`config.mk`:
```
export PLATFORM = asap7
export DESIGN_NAME = mul_seq
export DESIGN_NICKNAME = d
export VERILOG_FILES = /design/src/rtl/mul_seq_pkg.sv /design/src/rtl/mul_seq.sv
export SDC_FILE = /design/constraint.sdc
export NUM_CORES = 1
export LEC_CHECK = 0
export BUFFER_PORTS_ARGS = -buffer_cell BUFx3_ASAP7_75t_R
export CORE_MARGIN = 1
export CORE_UTILIZATION = 38
export CORNER = TC
export DETAILED_ROUTE_END_ITERATION = 10
export GPL_TIMING_DRIVEN = 0
export HOLD_SLACK_MARGIN = 6.0
export PLACE_DENSITY_LB_ADDON = 0.1
export SETUP_SLACK_MARGIN = 2.0
export SLEW_MARGIN = 5
export SYNTH_ARGS = -nofsm -noshare
export SYNTH_HDL_FRONTEND = slang
export SYNTH_SLANG_ARGS = --single-unit
```
`constraint.sdc`:
```
# times in ps, capacitances in fF
create_clock -name clk -period 1060 [get_ports clk]
set_input_delay 318 -clock clk [delete_from_list [all_inputs] [get_ports clk]]
set_output_delay 318 -clock clk [all_outputs]
set_load 2 [all_outputs]
```
`src/rtl/mul_seq_pkg.sv`:
```
// Shared widths, flag positions, ALU op codes and FSM encoding
// for the sequential shift-and-add multiplier.
package mul_seq_pkg;

    localparam int FULLW   = 32;
    localparam int ALUAW   = 4;
    localparam int FLAGS_W = 4;
    localparam int CNTW    = 5;

    // NZCV ordering of the flags vector
    localparam int FLAG_N = 3;
    localparam int FLAG_Z = 2;
    localparam int FLAG_C = 1;
    localparam int FLAG_V = 0;

    localparam logic [ALUAW-1:0] ALU_IDLE = 4'd0;
    localparam logic [ALUAW-1:0] ALU_ADD  = 4'd4;

    typedef enum logic [1:0] {
        S_IDLE = 2'd0,
        S_ITER = 2'd1,
        S_DONE = 2'd2
    } state_e;

    // Z and N of a value; C and V are never produced here
    function automatic logic [FLAGS_W-1:0] nz_flags(
        input logic [FULLW-1:0] v
    );
        logic [FLAGS_W-1:0] f;
        f         = '0;
        f[FLAG_Z] = (v == '0);
        f[FLAG_N] = v[FULLW-1];
        return f;
    endfunction

endpackage

```
`src/rtl/mul_seq.sv`:
```
// Sequential 32x32->32 multiplier using a shared external ALU.
// Ports: clk, reset (async high), start/opa/opb/set_flags request,
//   alu_code/alu_rn/alu_shifter -> ALU, alu_out <- ALU,
//   busy, done pulse, result, flags_out (Z,N), flags_nz_we.
module mul_seq
    import mul_seq_pkg::*;
(
    input  logic               clk,
    input  logic               reset,
    input  logic               start,
    input  logic [FULLW-1:0]   opa,
    input  logic [FULLW-1:0]   opb,
    input  logic               set_flags,
    output logic [ALUAW-1:0]   alu_code,
    output logic [FULLW-1:0]   alu_rn,
    output logic [FULLW-1:0]   alu_shifter,
    input  logic [FULLW-1:0]   alu_out,
    output logic               busy,
    output logic               done,
    output logic [FULLW-1:0]   result,
    output logic [FLAGS_W-1:0] flags_out,
    output logic               flags_nz_we
);

    state_e             state_q,  state_d;
    logic [FULLW-1:0]   acc_q,    acc_d;
    logic [FULLW-1:0]   mcand_q,  mcand_d;
    logic [FULLW-1:0]   mplier_q, mplier_d;
    logic [CNTW-1:0]    count_q,  count_d;
    logic               sflag_q,  sflag_d;
    logic [FULLW-1:0]   result_q, result_d;
    logic [FLAGS_W-1:0] flags_q,  flags_d;
    logic               accept;

    always_ff @(posedge clk or posedge reset) begin
        if (reset) begin
            state_q  <= S_IDLE;
            acc_q    <= '0;
            mcand_q  <= '0;
            mplier_q <= '0;
            count_q  <= '0;
            sflag_q  <= 1'b0;
            result_q <= '0;
            flags_q  <= '0;
        end else begin
            state_q  <= state_d;
            acc_q    <= acc_d;
            mcand_q  <= mcand_d;
            mplier_q <= mplier_d;
            count_q  <= count_d;
            sflag_q  <= sflag_d;
            result_q <= result_d;
            flags_q  <= flags_d;
        end
    end

    always_comb begin
        state_d     = state_q;
        acc_d       = acc_q;
        mcand_d     = mcand_q;
        mplier_d    = mplier_q;
        count_d     = count_q;
        sflag_d     = sflag_q;
        result_d    = result_q;
        flags_d     = flags_q;
        alu_code    = ALU_IDLE;
        alu_rn      = '0;
        alu_shifter = '0;
        accept      = start && (state_q != S_ITER);

        unique case (state_q)
            S_ITER: begin
                // ALU always adds; a zero shifter operand means "skip"
                alu_code = ALU_ADD;
                alu_rn   = acc_q;
                if (mplier_q[0]) begin
                    alu_shifter = mcand_q;
                    acc_d       = alu_out;
                end
                mcand_d  = mcand_q << 1;
                mplier_d = mplier_q >> 1;
                count_d  = count_q + 5'd1;
                if (mplier_d == '0 || count_q == 5'd31) begin
                    state_d  = S_DONE;
                    result_d = acc_d;
                    flags_d  = nz_flags(acc_d);
                end
            end
            S_IDLE, S_DONE: begin
                if (accept) begin
                    acc_d    = '0;
                    mcand_d  = opa;
                    mplier_d = opb;
                    count_d  = '0;
                    sflag_d  = set_flags;
                    if (opb == '0) begin
                        // nothing to iterate: finish on the next cycle
                        state_d  = S_DONE;
                        result_d = '0;
                        flags_d  = nz_flags('0);
                    end else begin
                        state_d = S_ITER;
                    end
                end else if (state_q == S_DONE) begin
                    state_d = S_IDLE;
                end
            end
            default: begin
                state_d = S_IDLE;
            end
        endcase
    end

    assign busy        = (state_q == S_ITER);
    assign done        = (state_q == S_DONE);
    assign flags_nz_we = done && sflag_q;
    assign result      = result_q;
    assign flags_out   = flags_q;

endmodule

```
# ---- Word level (Yosys, flattened, before mapping)
# Cells that the tools add are included.
dict set report word_totals {
  word_cells 57
  inputBits 100
  ff_bits 140
}
dict set report classes {
  reduce_logical 13
  eq_ne 8
  muxes 27
  addsub 1
}
# op n
set op_table {}
lappend op_table {{$mux 32} 11}
lappend op_table {{$pmux 32 s2} 4}
lappend op_table {{$logic_not 32->1} 3}
lappend op_table {{$mux 4} 3}
lappend op_table {{$pmux 5 s2} 1}
lappend op_table {{$mux 2} 4}
lappend op_table {{$pmux 4 s2} 1}
lappend op_table {{$reduce_and 2->1} 3}
lappend op_table {{$add 5x1->5 const B} 1}
lappend op_table {{$eq 5x5->1 const B} 1}
lappend op_table {{$mux 5} 1}
lappend op_table {{$ne 2x1->1 const B} 2}
lappend op_table {{$ne 2x2->1 const B} 2}
lappend op_table {{$pmux 2 s2} 1}
lappend op_table {{$reduce_and 4->1} 1}
lappend op_table {{$mux 3} 1}
lappend op_table {{$ne 3x3->1 const B} 1}
lappend op_table {{$eq 2x1->1 const B} 1}
lappend op_table {{$eq 2x2->1 const B} 1}
lappend op_table {{$logic_and 1x1->1} 2}
lappend op_table {{$logic_not 2->1} 1}
lappend op_table {{$reduce_bool 2->1} 1}
lappend op_table {{$reduce_or 2->1} 1}
lappend op_table {{$logic_or 1x1->1} 1}

# ---- Longest topological paths before layout
# Gate-level depths: netlist (run 1).
dict set report depth {
  depth_word 5
  mapped_depth 8
  depth_no_buf 7
}

# ---- Least setup slack after synthesis (run 1)
# OpenSTA, ideal clock, no wires.
dict set report synth_path {
  kind {flip-flop to output port}
  from {reg mplier_q[0]}
  to {out alu_shifter[10]}
  t_required_ps 742.0
  path_buffers 4
  path_slack_ps 481.4
  path_stages_with_launch 7
  arrival_ps 260.6
  path_cell_list {DFFASRHQNx1 BUFx2 BUFx2 OR3x1 BUFx2 BUFx2 NOR2x1}
}
dict set report synth_between {
  elab_chain_len 2
}
# item line_no
set synth_rtl {}
lappend synth_rtl {{from (decl)} mul_seq.sv:28} ;# logic [FULLW-1:0] mplier_q, mplier_d;
lappend synth_rtl {{from (signal assigned)} mul_seq.sv:49} ;# mplier_q <= mplier_d;
lappend synth_rtl {{$mux 32} mul_seq.sv:76} ;# if (mplier_q[0]) begin
lappend synth_rtl {{$mux 32} mul_seq.sv:71} ;# unique case (state_q)
lappend synth_rtl {{to (decl)} mul_seq.sv:16} ;# output logic [FULLW-1:0] alu_shifter,
# No other way between the ends.

# ---- Worst setup path after layout (run 1)
dict set report layout_path {
  from {reg mplier_q[0]}
  to {out alu_shifter[27]}
}
# The elaborated chain is that of the path after synthesis.

==> flow_results.xml, run 1 <==
<?xml version="1.0" encoding="UTF-8"?>
<metrics>
  <group name="timing">
    <metric name="final-max-slew-violation-count" unit="">0</metric>
    <metric name="fin_setup_tns" unit="ps">0</metric>
    <metric name="setup_viol_count_final" unit="">0</metric>
    <metric name="slew-limit-headroom" unit="">0.608</metric>
    <metric name="setup_repair_after_global_routing_missed_its_margin" unit="">no</metric>
    <metric name="fin_crit_sh" unit="">0.684</metric>
    <metric name="max_clock_freq" unit="MHz">1380</metric>
    <metric name="worst-slew-pin-transition" unit="ps">126</metric>
    <metric name="final_hold_viol_count" unit="">0</metric>
    <metric name="clock-skew-final" unit="ps">5.74</metric>
    <metric name="finalCriticalPeriod" unit="ps">725</metric>
  </group>
  <group name="drt">
    <metric name="vias_per_cell" unit="">7.28</metric>
    <metric name="drt_first_iter_violations" unit="">291</metric>
    <metric name="routed-via-count" unit="">9481</metric>
    <metric name="route.final.wire_length" unit="um">3110</metric>
    <metric name="m4_routed_wl" unit="um">307</metric>
    <metric name="postRouteAntennaNets" unit="">0</metric>
    <metric name="routedWlPerCell" unit="um">2.39</metric>
    <metric name="m3WireLength" unit="um">1440</metric>
    <metric name="detail_route.drc_violations" unit="">0</metric>
    <metric name="m2Wirelength" unit="um">1250</metric>
    <metric name="first_pass_detailed_route_iteration_total" unit="">4</metric>
  </group>
  <group name="outcome">
    <metric name="run_status" unit="">complete, no violations</metric>
  </group>
  <group name="die">
    <metric name="num_io_pins" unit="">207</metric>
    <metric name="die-area" unit="um^2">372</metric>
    <metric name="chipWidth" unit="um">19.3</metric>
    <metric name="die_height" unit="um">19.3</metric>
    <metric name="start_util" unit="">0.388</metric>
    <metric name="core.rowCount" unit="">63</metric>
    <metric name="core" unit="um^2">293</metric>
  </group>
  <group name="critical_path">
    <metric name="arrival" unit="ps">407</metric>
    <metric name="timing.critical_path.required" unit="ps">742</metric>
    <metric name="timing.critical_path.from_type" unit="">register</metric>
    <metric name="critPathCaptureType" unit="">output port</metric>
    <metric name="setup.worst_path.class" unit="">register to output port</metric>
    <metric name="path_max_fanout" unit="">10</metric>
  </group>
  <group name="placed_design">
    <metric name="numPlacedInstances" unit="">1270</metric>
    <metric name="hpwl_reported_at_the_end_of_detailed_placement" unit="um">2350</metric>
    <metric name="port_buffers" unit="">201</metric>
    <metric name="routabilityCongestion" unit="">0.547</metric>
  </group>
  <group name="yosys">
    <metric name="synth_seq_cells" unit="">137</metric>
    <metric name="synth_cell_type_count" unit="">30</metric>
    <metric name="synth-async-reset-ratio" unit="">1.00</metric>
    <metric name="synth_sequential_area_ratio" unit="">0.457</metric>
    <metric name="ys_warn_count" unit="">1</metric>
    <metric name="post_synth.cell_area_avg" unit="um^2">0.142</metric>
    <metric name="yosys_most_used_dff" unit="">DFFASRHQNx1_ASAP7_75t_R</metric>
    <metric name="synthDominantCellAreaShare" unit="">0.457</metric>
    <metric name="post-synth-top-area-cell" unit="">DFFASRHQNx1_ASAP7_75t_R</metric>
    <metric name="netlist_instances" unit="">801</metric>
    <metric name="post_synth_main_area_contributors" unit="">DFFASRHQNx1_ASAP7_75t_R, NAND2x1_ASAP7_75t_R, AOI21x1_ASAP7_75t_R</metric>
    <metric name="syn_area" unit="um^2">114</metric>
  </group>
  <group name="layout">
    <metric name="n_antenna_cell" unit="">0</metric>
    <metric name="layout.cells.most_common" unit="">BUFx3_ASAP7_75t_R</metric>
    <metric name="layout.filler_cells" unit="">1697</metric>
    <metric name="layout.cells.most_common_list" unit="">BUFx3_ASAP7_75t_R, DFFASRHQNx1_ASAP7_75t_R, TIEHIx1_ASAP7_75t_R, NAND2x1_ASAP7_75t_R, INVx1_ASAP7_75t_R</metric>
    <metric name="syn2layout_area_growth" unit="%">29.3</metric>
    <metric name="layout.nets" unit="">1263</metric>
    <metric name="finish.cell_count_without_fillers" unit="">1302</metric>
    <metric name="final_util" unit="">0.502</metric>
    <metric name="register_area" unit="um^2">51.9</metric>
    <metric name="post_route_cells_drive_above_1_share" unit="">0.392</metric>
    <metric name="combined_area_of_the_multi_input_logic_cells" unit="um^2">51.5</metric>
  </group>
  <group name="grt">
    <metric name="grt_pass1_vias" unit="">8661</metric>
    <metric name="gr-usage-all-layers" unit="">0.101</metric>
    <metric name="wire_length_of_the_first_global_routing_pass" unit="um">4700</metric>
    <metric name="gr-total-overflow" unit="">0</metric>
    <metric name="grt_start_max_net_pins" unit="">54</metric>
  </group>
  <group name="pwr">
    <metric name="leakage_power_figure" unit="nW">108</metric>
    <metric name="totalPowerFinal" unit="mW">1.09</metric>
    <metric name="vdd.ir_drop.worst" unit="mV">1.95</metric>
    <metric name="power.density" unit="nW/um^2">7430</metric>
  </group>
  <group name="flow_run">
    <metric name="maxCapViolations" unit="">0</metric>
  </group>
  <group name="clocking">
    <metric name="cts.clk_slew.worst_paths" unit="ps">16</metric>
    <metric name="post-cts-setup-buffers" unit="">0</metric>
    <metric name="tritoncts" unit="">built</metric>
    <metric name="cts_buffers" unit="">17</metric>
    <metric name="postCtsHoldBufs" unit="">0</metric>
    <metric name="htree_num_levels" unit="">4</metric>
    <metric name="postCtsResizedCells" unit="">0</metric>
    <metric name="worst_skew_pair_later_pin_latency" unit="ps">84</metric>
    <metric name="max_root_sink_buffers" unit="">2</metric>
    <metric name="clock_sink_count" unit="">137</metric>
    <metric name="cts-root-buf" unit="">BUFx4_ASAP7_75t_R</metric>
  </group>
  <group name="hold_path">
    <metric name="worst_hold_path_type" unit="">register to register</metric>
  </group>
</metrics>
==> registers in the layout (all words and copies together), names as in the netlist <==
register   flops
mplier_q      32
sflag_q        1
result        31
count_q        5
flags_out      2
mcand_q       32
acc_q         32
state_q        2
==> metrics by stage <==
stage          setup WS [ps]  area (um^2)  hold slack (ps)
6_report                 335          147             59.3
5_1_grt                  321          147             61.3
4_1_cts                  331          147             59.9
3_5_place_dp             422          142             60.3
3_3_place_gp             230          141             59.6
2_1_floorplan            372          120             57.9
==> Yosys cell counts, types with 2 or more instances <==
cell,n
AND3x1_ASAP7_75t_R,37
AO21x1_ASAP7_75t_R,42
OR3x1_ASAP7_75t_R,5
OA21x2_ASAP7_75t_R,10
NAND2x1_ASAP7_75t_R,96
OR4x1_ASAP7_75t_R,8
OA211x2_ASAP7_75t_R,63
BUFx2_ASAP7_75t_R,71
AOI21x1_ASAP7_75t_R,68
BUFx12f_ASAP7_75t_R,3
OAI21x1_ASAP7_75t_R,2
BUFx3_ASAP7_75t_R,3
AO21x2_ASAP7_75t_R,22
AO33x2_ASAP7_75t_R,26
AND4x1_ASAP7_75t_R,14
AO32x1_ASAP7_75t_R,37
DFFASRHQNx1_ASAP7_75t_R,137
AND2x2_ASAP7_75t_R,21
NOR2x1_ASAP7_75t_R,34
OR5x1_ASAP7_75t_R,6
AND5x1_ASAP7_75t_R,4
INVx1_ASAP7_75t_R,84
==> metal layers <==
| layer | track usage | share of wire |
|---|---|---|
| M4 | 0.0283 | 0.099 |
| M5 | 0.0249 | 0.037 |
| M2 | 0.251 | 0.40 |
| M6 | 0 | 0 |
| M7 | 0 | 0 |
| M3 | 0.194 | 0.46 |
==> critical path, cell delays in order, from the launching register on <==
cell and delay (ps):
DFFASRHQNx1_ASAP7_75t_R 76, BUFx2_ASAP7_75t_R 49, BUFx2_ASAP7_75t_R 47, OR3x1_ASAP7_75t_R 34
BUFx2_ASAP7_75t_R 28, BUFx2_ASAP7_75t_R 43, NOR2x1_ASAP7_75t_R 20, BUFx3_ASAP7_75t_R 23
==> cells by family (layout without fill, tap and decap cells) <==
kind of cell	Yosys count	after routing	share of synthesized area
AO/OA/AOI/OAI	271	271	0.271
XOR/XNOR	1	1	0.00141
buffers and inverters	163	398	0.0894
flip-flops	137	137	0.457
other	2	142	0.000769
AND/OR/NAND/NOR	227	227	0.181
==> report_power, final <==
part,total (mW),internal [mW],switching (mW),leakage [nW]
clock network,0.149,0.0806,0.0686,7.07
logic,0.624,0.291,0.332,76.9
registers,0.319,0.263,0.0559,23.9
==> layout make-up <==
cell class | count | share of cell area
flip-flops and latches | 137 | 0.353
multi-input cells | 499 | 0.350
repair buffers | 203 | 0.126
plain buffers | 79 | 0.0441
tie cells | 142 | 0.0423
clock buffers | 21 | 0.0265
inverters | 84 | 0.0253
well taps | 126 | 0.0250
clock inverters | 11 | 0.00744
==> path summary, 6_finish.rpt <==
kind	to	cells after the start	slack, ps	start
max	alu_shifter[27]	7	335	mplier_q[0]
min	mcand_q[31]	1	59	mcand_q[31]
max reg2reg	flags_out[2]	7	724	mplier_q[0]
min reg2reg	mcand_q[31]	1	59	mcand_q[31]
max in group asynchronous	mplier_q[2]	3	697	reset
min in group asynchronous	acc_q[7]	2	246	reset
No activity file was read; power rests on OpenSTA's default activity.
==> run 2: changes to the inputs <==
==> constraint.sdc (replaced) <==
# times in ps, capacitances in fF
create_clock -name clk -period 585 [get_ports clk]
set_input_delay 175.5 -clock clk [delete_from_list [all_inputs] [get_ports clk]]
set_output_delay 175.5 -clock clk [all_outputs]
set_load 2 [all_outputs]
==> flow_results.xml, run 2 (same netlist as run 1, synthesis figures left out) <==
<?xml version="1.0" encoding="UTF-8"?>
<metrics>
  <group name="timing">
    <metric name="slew-limit-headroom" unit="">0.604</metric>
    <metric name="worst-slew-pin-transition" unit="ps">127</metric>
    <metric name="fin_crit_sh" unit="">0.961</metric>
    <metric name="setup_repair_after_global_routing_missed_its_margin" unit="">no</metric>
    <metric name="clock-skew-final" unit="ps">5.50</metric>
    <metric name="setup_viol_count_final" unit="">0</metric>
    <metric name="finalCriticalPeriod" unit="ps">562</metric>
    <metric name="final-max-slew-violation-count" unit="">0</metric>
    <metric name="max_clock_freq" unit="MHz">1780</metric>
    <metric name="final_hold_viol_count" unit="">0</metric>
    <metric name="holdWs" unit="ps">59.3</metric>
  </group>
  <group name="drt">
    <metric name="routedWlPerCell" unit="um">2.38</metric>
    <metric name="drt_first_iter_violations" unit="">258</metric>
    <metric name="postRouteAntennaNets" unit="">0</metric>
    <metric name="detail_route.drc_violations" unit="">0</metric>
    <metric name="routed-via-count" unit="">9526</metric>
    <metric name="route.final.wire_length" unit="um">3100</metric>
    <metric name="vias_per_cell" unit="">7.31</metric>
    <metric name="first_pass_detailed_route_iteration_total" unit="">4</metric>
  </group>
  <group name="clocking">
    <metric name="worst_skew_pair_later_pin_latency" unit="ps">84</metric>
    <metric name="cts.clk_slew.worst_paths" unit="ps">15</metric>
    <metric name="cts-root-buf" unit="">BUFx4_ASAP7_75t_R</metric>
    <metric name="cts_buffers" unit="">17</metric>
    <metric name="max_root_sink_buffers" unit="">2</metric>
    <metric name="postCtsHoldBufs" unit="">0</metric>
    <metric name="tritoncts" unit="">built</metric>
    <metric name="htree_num_levels" unit="">4</metric>
    <metric name="clock_sink_count" unit="">137</metric>
  </group>
  <group name="layout">
    <metric name="layout.cells.most_common_list" unit="">BUFx3_ASAP7_75t_R, DFFASRHQNx1_ASAP7_75t_R, TIEHIx1_ASAP7_75t_R, NAND2x1_ASAP7_75t_R, INVx1_ASAP7_75t_R</metric>
    <metric name="layout.nets" unit="">1265</metric>
    <metric name="final_util" unit="">0.502</metric>
    <metric name="finalInstanceArea" unit="um^2">147</metric>
    <metric name="n_antenna_cell" unit="">0</metric>
    <metric name="layout_top_registers" unit="">acc_q x32, mcand_q x32, mplier_q x32</metric>
    <metric name="register_area" unit="um^2">51.9</metric>
    <metric name="syn2layout_area_growth" unit="%">29.4</metric>
    <metric name="layout.filler_cells" unit="">1697</metric>
    <metric name="combined_area_of_the_multi_input_logic_cells" unit="um^2">51.5</metric>
    <metric name="post_route_cells_drive_above_1_share" unit="">0.393</metric>
    <metric name="layout.cells.most_common" unit="">BUFx3_ASAP7_75t_R</metric>
  </group>
  <group name="die">
    <metric name="chipWidth" unit="um">19.3</metric>
    <metric name="core.rowCount" unit="">63</metric>
    <metric name="die-area" unit="um^2">372</metric>
    <metric name="num_io_pins" unit="">207</metric>
    <metric name="core" unit="um^2">293</metric>
    <metric name="die_height" unit="um">19.3</metric>
    <metric name="start_util" unit="">0.388</metric>
  </group>
  <group name="placed_design">
    <metric name="port_buffers" unit="">201</metric>
    <metric name="routabilityCongestion" unit="">0.547</metric>
    <metric name="hpwl_reported_at_the_end_of_detailed_placement" unit="um">2350</metric>
    <metric name="detailed_place.area" unit="um^2">142</metric>
  </group>
  <group name="flow_run">
    <metric name="maxCapViolations" unit="">0</metric>
  </group>
  <group name="critical_path">
    <metric name="setup.worst_path.class" unit="">register to output port</metric>
    <metric name="arrival" unit="ps">386</metric>
    <metric name="timing.critical_path.required" unit="ps">410</metric>
    <metric name="path_max_fanout" unit="">10</metric>
    <metric name="critPathCaptureType" unit="">output port</metric>
    <metric name="timing.critical_path.from_type" unit="">register</metric>
  </group>
  <group name="pwr">
    <metric name="power.density" unit="nW/um^2">13500</metric>
    <metric name="power.clock.fraction" unit="">0.137</metric>
    <metric name="switching_share" unit="">0.418</metric>
    <metric name="p_seq_frac" unit="">0.292</metric>
    <metric name="combinational_power_share" unit="">0.572</metric>
    <metric name="leakage_power_figure" unit="nW">108</metric>
    <metric name="totalPowerFinal" unit="mW">1.98</metric>
    <metric name="vdd.ir_drop.worst" unit="mV">3.54</metric>
    <metric name="power.internal" unit="mW">1.15</metric>
    <metric name="netSwitchingPower" unit="mW">0.827</metric>
  </group>
  <group name="outcome">
    <metric name="run_status" unit="">complete, no violations</metric>
  </group>
  <group name="grt">
    <metric name="grt_start_max_net_pins" unit="">54</metric>
    <metric name="gr-total-overflow" unit="">0</metric>
    <metric name="gr-usage-all-layers" unit="">0.101</metric>
    <metric name="grt_pass1_vias" unit="">8657</metric>
    <metric name="wire_length_of_the_first_global_routing_pass" unit="um">4700</metric>
  </group>
  <group name="hold_path">
    <metric name="worst_hold_path_type" unit="">register to register</metric>
  </group>
</metrics>
==> run 2: timing repair <==
| action | in CTS | in global routing |
|---|---|---|
| setup buffers | 0 | 2 |
| setup endpoints to repair | 9 | 21 |
| resized for setup | 1 | 0 |
==> run 2: power by group through the flow <==
stage	Combinational [mW]	Sequential [mW]	Clock, mW
2_1_floorplan	0.863	0.572	0
3_3_place_gp	1.12	0.588	0
3_5_place_dp	1.13	0.585	0
4_1_cts	1.13	0.579	0.273
5_1_grt	1.19	0.587	0.282
6_report	1.13	0.578	0.270
==> run 2: metrics by stage <==
stage               TNS [ps]  worst slack (ps)  instances
global route               0              8.48       1304
detailed placement         0              89.2       1270
finish                     0              23.1       1304
floorplan                  0              39.5        941
global placement      -12859              -103       1268
CTS                        0              9.12       1302
==> run 2: routing by layer <==
layer	routed length [um]	vias up	part of all wire	GRT usage
M1	-	3438	-	-
M4	318	140	0.10	0.0283
M5	113	2	0.036	0.0249
M3	1440	658	0.46	0.194
M6	2	0	0.00064	0
M7	0	-	0	0
M2	1230	5288	0.40	0.250
==> run 2: path summary, 6_finish.rpt <==
check,startpoint,slack (ps),cells past startpoint,endpoint
worst max-delay path,mplier_q[0],23,7,alu_shifter[27]
worst min-delay path,mcand_q[31],59,1,mcand_q[31]
worst max register to register,mplier_q[0],243,8,flags_out[2]
worst min register to register,mcand_q[31],59,1,mcand_q[31]
max in group asynchronous,reset,359,3,mplier_q[2]
min in group asynchronous,reset,103,2,acc_q[7]
==> run 2: area by class of cell <==
type | instances | share of cell area
Multi-Input combinational cell | 499 | 0.350
Inverter | 84 | 0.0253
Timing Repair Buffer | 205 | 0.127
Buffer | 79 | 0.0442
Clock buffer | 21 | 0.0265
Clock inverter | 11 | 0.00743
Sequential cell | 137 | 0.353
Tie cell | 142 | 0.0422
Tap cell | 126 | 0.0250
==> run 2: worst max-delay path, cell delays in order (launching register included) <==
cell	delay, ps
DFFASRHQNx1_ASAP7_75t_R	70
BUFx3_ASAP7_75t_R	39
BUFx2_ASAP7_75t_R	43
OR3x1_ASAP7_75t_R	34
BUFx2_ASAP7_75t_R	28
BUFx2_ASAP7_75t_R	43
NOR2x1_ASAP7_75t_R	19
BUFx3_ASAP7_75t_R	22
==> run 3: changes to the inputs <==
--- a/config.mk
+++ b/config.mk
@@ -6,13 +6,14 @@
 export NUM_CORES = 1
 export LEC_CHECK = 0
 export BUFFER_PORTS_ARGS = -buffer_cell BUFx3_ASAP7_75t_R
+export CORE_ASPECT_RATIO = 1.1
 export CORE_MARGIN = 1
 export CORE_UTILIZATION = 38
 export CORNER = TC
 export DETAILED_ROUTE_END_ITERATION = 10
 export GPL_TIMING_DRIVEN = 0
 export HOLD_SLACK_MARGIN = 6.0
-export PLACE_DENSITY_LB_ADDON = 0.1
+export PLACE_DENSITY = 0.69
 export SETUP_SLACK_MARGIN = 2.0
 export SLEW_MARGIN = 5
 export SYNTH_ARGS = -nofsm -noshare
==> flow_results.xml, run 3 (same netlist as run 1, synthesis figures left out) <==
<?xml version="1.0" encoding="UTF-8"?>
<metrics>
  <group name="critical_path">
    <metric name="arrival" unit="ps">392</metric>
    <metric name="path_max_fanout" unit="">10</metric>
    <metric name="worstPathCellList" unit="">BUFx3 &gt; BUFx2 &gt; OR3x1 &gt; BUFx2 &gt; BUFx2 &gt; NOR2x1 &gt; BUFx3</metric>
    <metric name="timing.critical_path.required" unit="ps">410</metric>
    <metric name="timing.critical_path.from_type" unit="">register</metric>
    <metric name="timing.critical_path.depth" unit="">7</metric>
    <metric name="max_stage_delay" unit="ps">74</metric>
    <metric name="critPathCaptureType" unit="">output port</metric>
    <metric name="setup.worst_path.class" unit="">register to output port</metric>
    <metric name="critical_path.most_common_cell" unit="">BUFx2_ASAP7_75t_R</metric>
    <metric name="reg2reg_depth" unit="">7</metric>
    <metric name="cp.buffers_inverters" unit="">5</metric>
    <metric name="crit_slowest_cell" unit="">DFFASRHQNx1_ASAP7_75t_R</metric>
    <metric name="cp_top_family" unit="">buffers and inverters</metric>
  </group>
  <group name="timing">
    <metric name="worst-slew-pin-transition" unit="ps">112</metric>
    <metric name="setup_repair_after_global_routing_missed_its_margin" unit="">no</metric>
    <metric name="setup_viol_count_final" unit="">0</metric>
    <metric name="max_clock_freq" unit="MHz">1760</metric>
    <metric name="fin_setup_tns" unit="ps">0</metric>
    <metric name="fin_crit_sh" unit="">0.970</metric>
    <metric name="slew-limit-headroom" unit="">0.650</metric>
    <metric name="clock-skew-final" unit="ps">4.86</metric>
    <metric name="finalCriticalPeriod" unit="ps">568</metric>
    <metric name="final_hold_viol_count" unit="">0</metric>
    <metric name="final-max-slew-violation-count" unit="">0</metric>
  </group>
  <group name="hold_path">
    <metric name="timing.hold.worst_path_depth" unit="">1</metric>
    <metric name="worst_hold_path_type" unit="">register to register</metric>
  </group>
  <group name="pwr">
    <metric name="leakage_power_figure" unit="nW">108</metric>
    <metric name="vdd.ir_drop.worst" unit="mV">5.84</metric>
    <metric name="totalPowerFinal" unit="mW">1.98</metric>
    <metric name="power.density" unit="nW/um^2">13400</metric>
  </group>
  <group name="drt">
    <metric name="drt_first_iter_violations" unit="">204</metric>
    <metric name="vias_per_cell" unit="">7.31</metric>
    <metric name="routed-via-count" unit="">9570</metric>
    <metric name="postRouteAntennaNets" unit="">0</metric>
    <metric name="detail_route.drc_violations" unit="">0</metric>
    <metric name="route.final.wire_length" unit="um">3050</metric>
    <metric name="routedWlPerCell" unit="um">2.33</metric>
    <metric name="first_pass_detailed_route_iteration_total" unit="">4</metric>
  </group>
  <group name="clocking">
    <metric name="htree_num_levels" unit="">4</metric>
    <metric name="clock_sink_count" unit="">137</metric>
    <metric name="tritoncts" unit="">built</metric>
    <metric name="cts_buffers" unit="">17</metric>
    <metric name="cts.clk_slew.worst_paths" unit="ps">15</metric>
    <metric name="cts-root-buf" unit="">BUFx4_ASAP7_75t_R</metric>
    <metric name="worst_skew_pair_later_pin_latency" unit="ps">85</metric>
    <metric name="max_root_sink_buffers" unit="">2</metric>
  </group>
  <group name="die">
    <metric name="die-area" unit="um^2">372</metric>
    <metric name="num_io_pins" unit="">207</metric>
    <metric name="start_util" unit="">0.389</metric>
    <metric name="core.rowCount" unit="">66</metric>
    <metric name="core" unit="um^2">293</metric>
    <metric name="chipWidth" unit="um">18.5</metric>
    <metric name="die_height" unit="um">20.1</metric>
  </group>
  <group name="grt">
    <metric name="grt_start_max_net_pins" unit="">54</metric>
    <metric name="grt_pass1_vias" unit="">8692</metric>
    <metric name="wire_length_of_the_first_global_routing_pass" unit="um">4620</metric>
    <metric name="gr-total-overflow" unit="">0</metric>
    <metric name="gr-usage-all-layers" unit="">0.0977</metric>
  </group>
  <group name="placed_design">
    <metric name="detailed_place.area" unit="um^2">142</metric>
    <metric name="routabilityCongestion" unit="">0.569</metric>
    <metric name="port_buffers" unit="">201</metric>
    <metric name="numPlacedInstances" unit="">1276</metric>
    <metric name="hpwl_reported_at_the_end_of_detailed_placement" unit="um">2350</metric>
  </group>
  <group name="outcome">
    <metric name="run_status" unit="">complete, no violations</metric>
  </group>
  <group name="layout">
    <metric name="syn2layout_area_growth" unit="%">29.5</metric>
    <metric name="layout.cells.most_common_list" unit="">BUFx3_ASAP7_75t_R, DFFASRHQNx1_ASAP7_75t_R, TIEHIx1_ASAP7_75t_R, NAND2x1_ASAP7_75t_R, INVx1_ASAP7_75t_R</metric>
    <metric name="layout.cells.most_common" unit="">BUFx3_ASAP7_75t_R</metric>
    <metric name="finalInstanceArea" unit="um^2">147</metric>
    <metric name="post_route_cells_drive_above_1_share" unit="">0.393</metric>
    <metric name="layout.filler_cells" unit="">1608</metric>
    <metric name="finish.cell_count_without_fillers" unit="">1309</metric>
    <metric name="layout.nets" unit="">1264</metric>
    <metric name="n_antenna_cell" unit="">0</metric>
    <metric name="layout_top_registers" unit="">acc_q x32, mcand_q x32, mplier_q x32</metric>
  </group>
  <group name="flow_run">
    <metric name="maxCapViolations" unit="">0</metric>
  </group>
</metrics>
[run 3: area by class of cell]
type                            instances  area (um^2)  share of cell area
Sequential cell                       137         51.9               0.353
Multi-Input combinational cell        499         51.5               0.350
Timing Repair Buffer                  204         18.5               0.126
Buffer                                 79         6.52              0.0443
Tie cell                              142         6.21              0.0422
Clock buffer                           22         4.20              0.0285
Tap cell                              132         3.85              0.0261
Inverter                               84         3.72              0.0252
Clock inverter                         10        0.787             0.00535
[run 3: final timing paths]
kind | start | endpoint | slack (ps)
min | mplier_q[19] | mplier_q[19] | 59
min in group asynchronous | reset | mcand_q[25] | 105
max reg2reg | state_q[0] | mcand_q[23] | 252
max in group asynchronous | reset | result[19] | 370
max | mplier_q[0] | alu_shifter[27] | 17
min reg2reg | mplier_q[19] | mplier_q[19] | 59
[run 3: layer usage]
| metal | wire [um] | track usage |
|---|---|---|
| M7 | 0 | 0 |
| M6 | 0 | 0 |
| M5 | 132 | 0.0304 |
| M4 | 301 | 0.0275 |
| M3 | 1540 | 0.202 |
| M2 | 1080 | 0.217 |
[run 3: through the flow]
step / setup slack, ps / hold slack, ps / utilization
finish: 17.3 / 59.2 / 0.503
global route: 2.97 / 60.3 / 0.503
CTS: 11.0 / 59.9 / 0.503
detailed placement: 92.6 / 60.2 / 0.486
global placement: -89.3 / 60.0 / 0.483
floorplan: 39.5 / 57.9 / -
[run 3: repair_timing]
| action | in CTS | in global routing |
|---|---|---|
| setup endpoints to repair | 1 | 18 |
| hold endpoints to repair | 0 | 0 |
| hold buffers | 0 | 0 |
| setup buffers | 0 | 1 |
| gates resized for setup | 1 | 1 |
[run 3: where the power goes]
part | switching [mW] | internal (mW)
combinational | 0.600 | 0.530
clock | 0.114 | 0.154
sequential | 0.102 | 0.477
total | 0.816 | 1.16
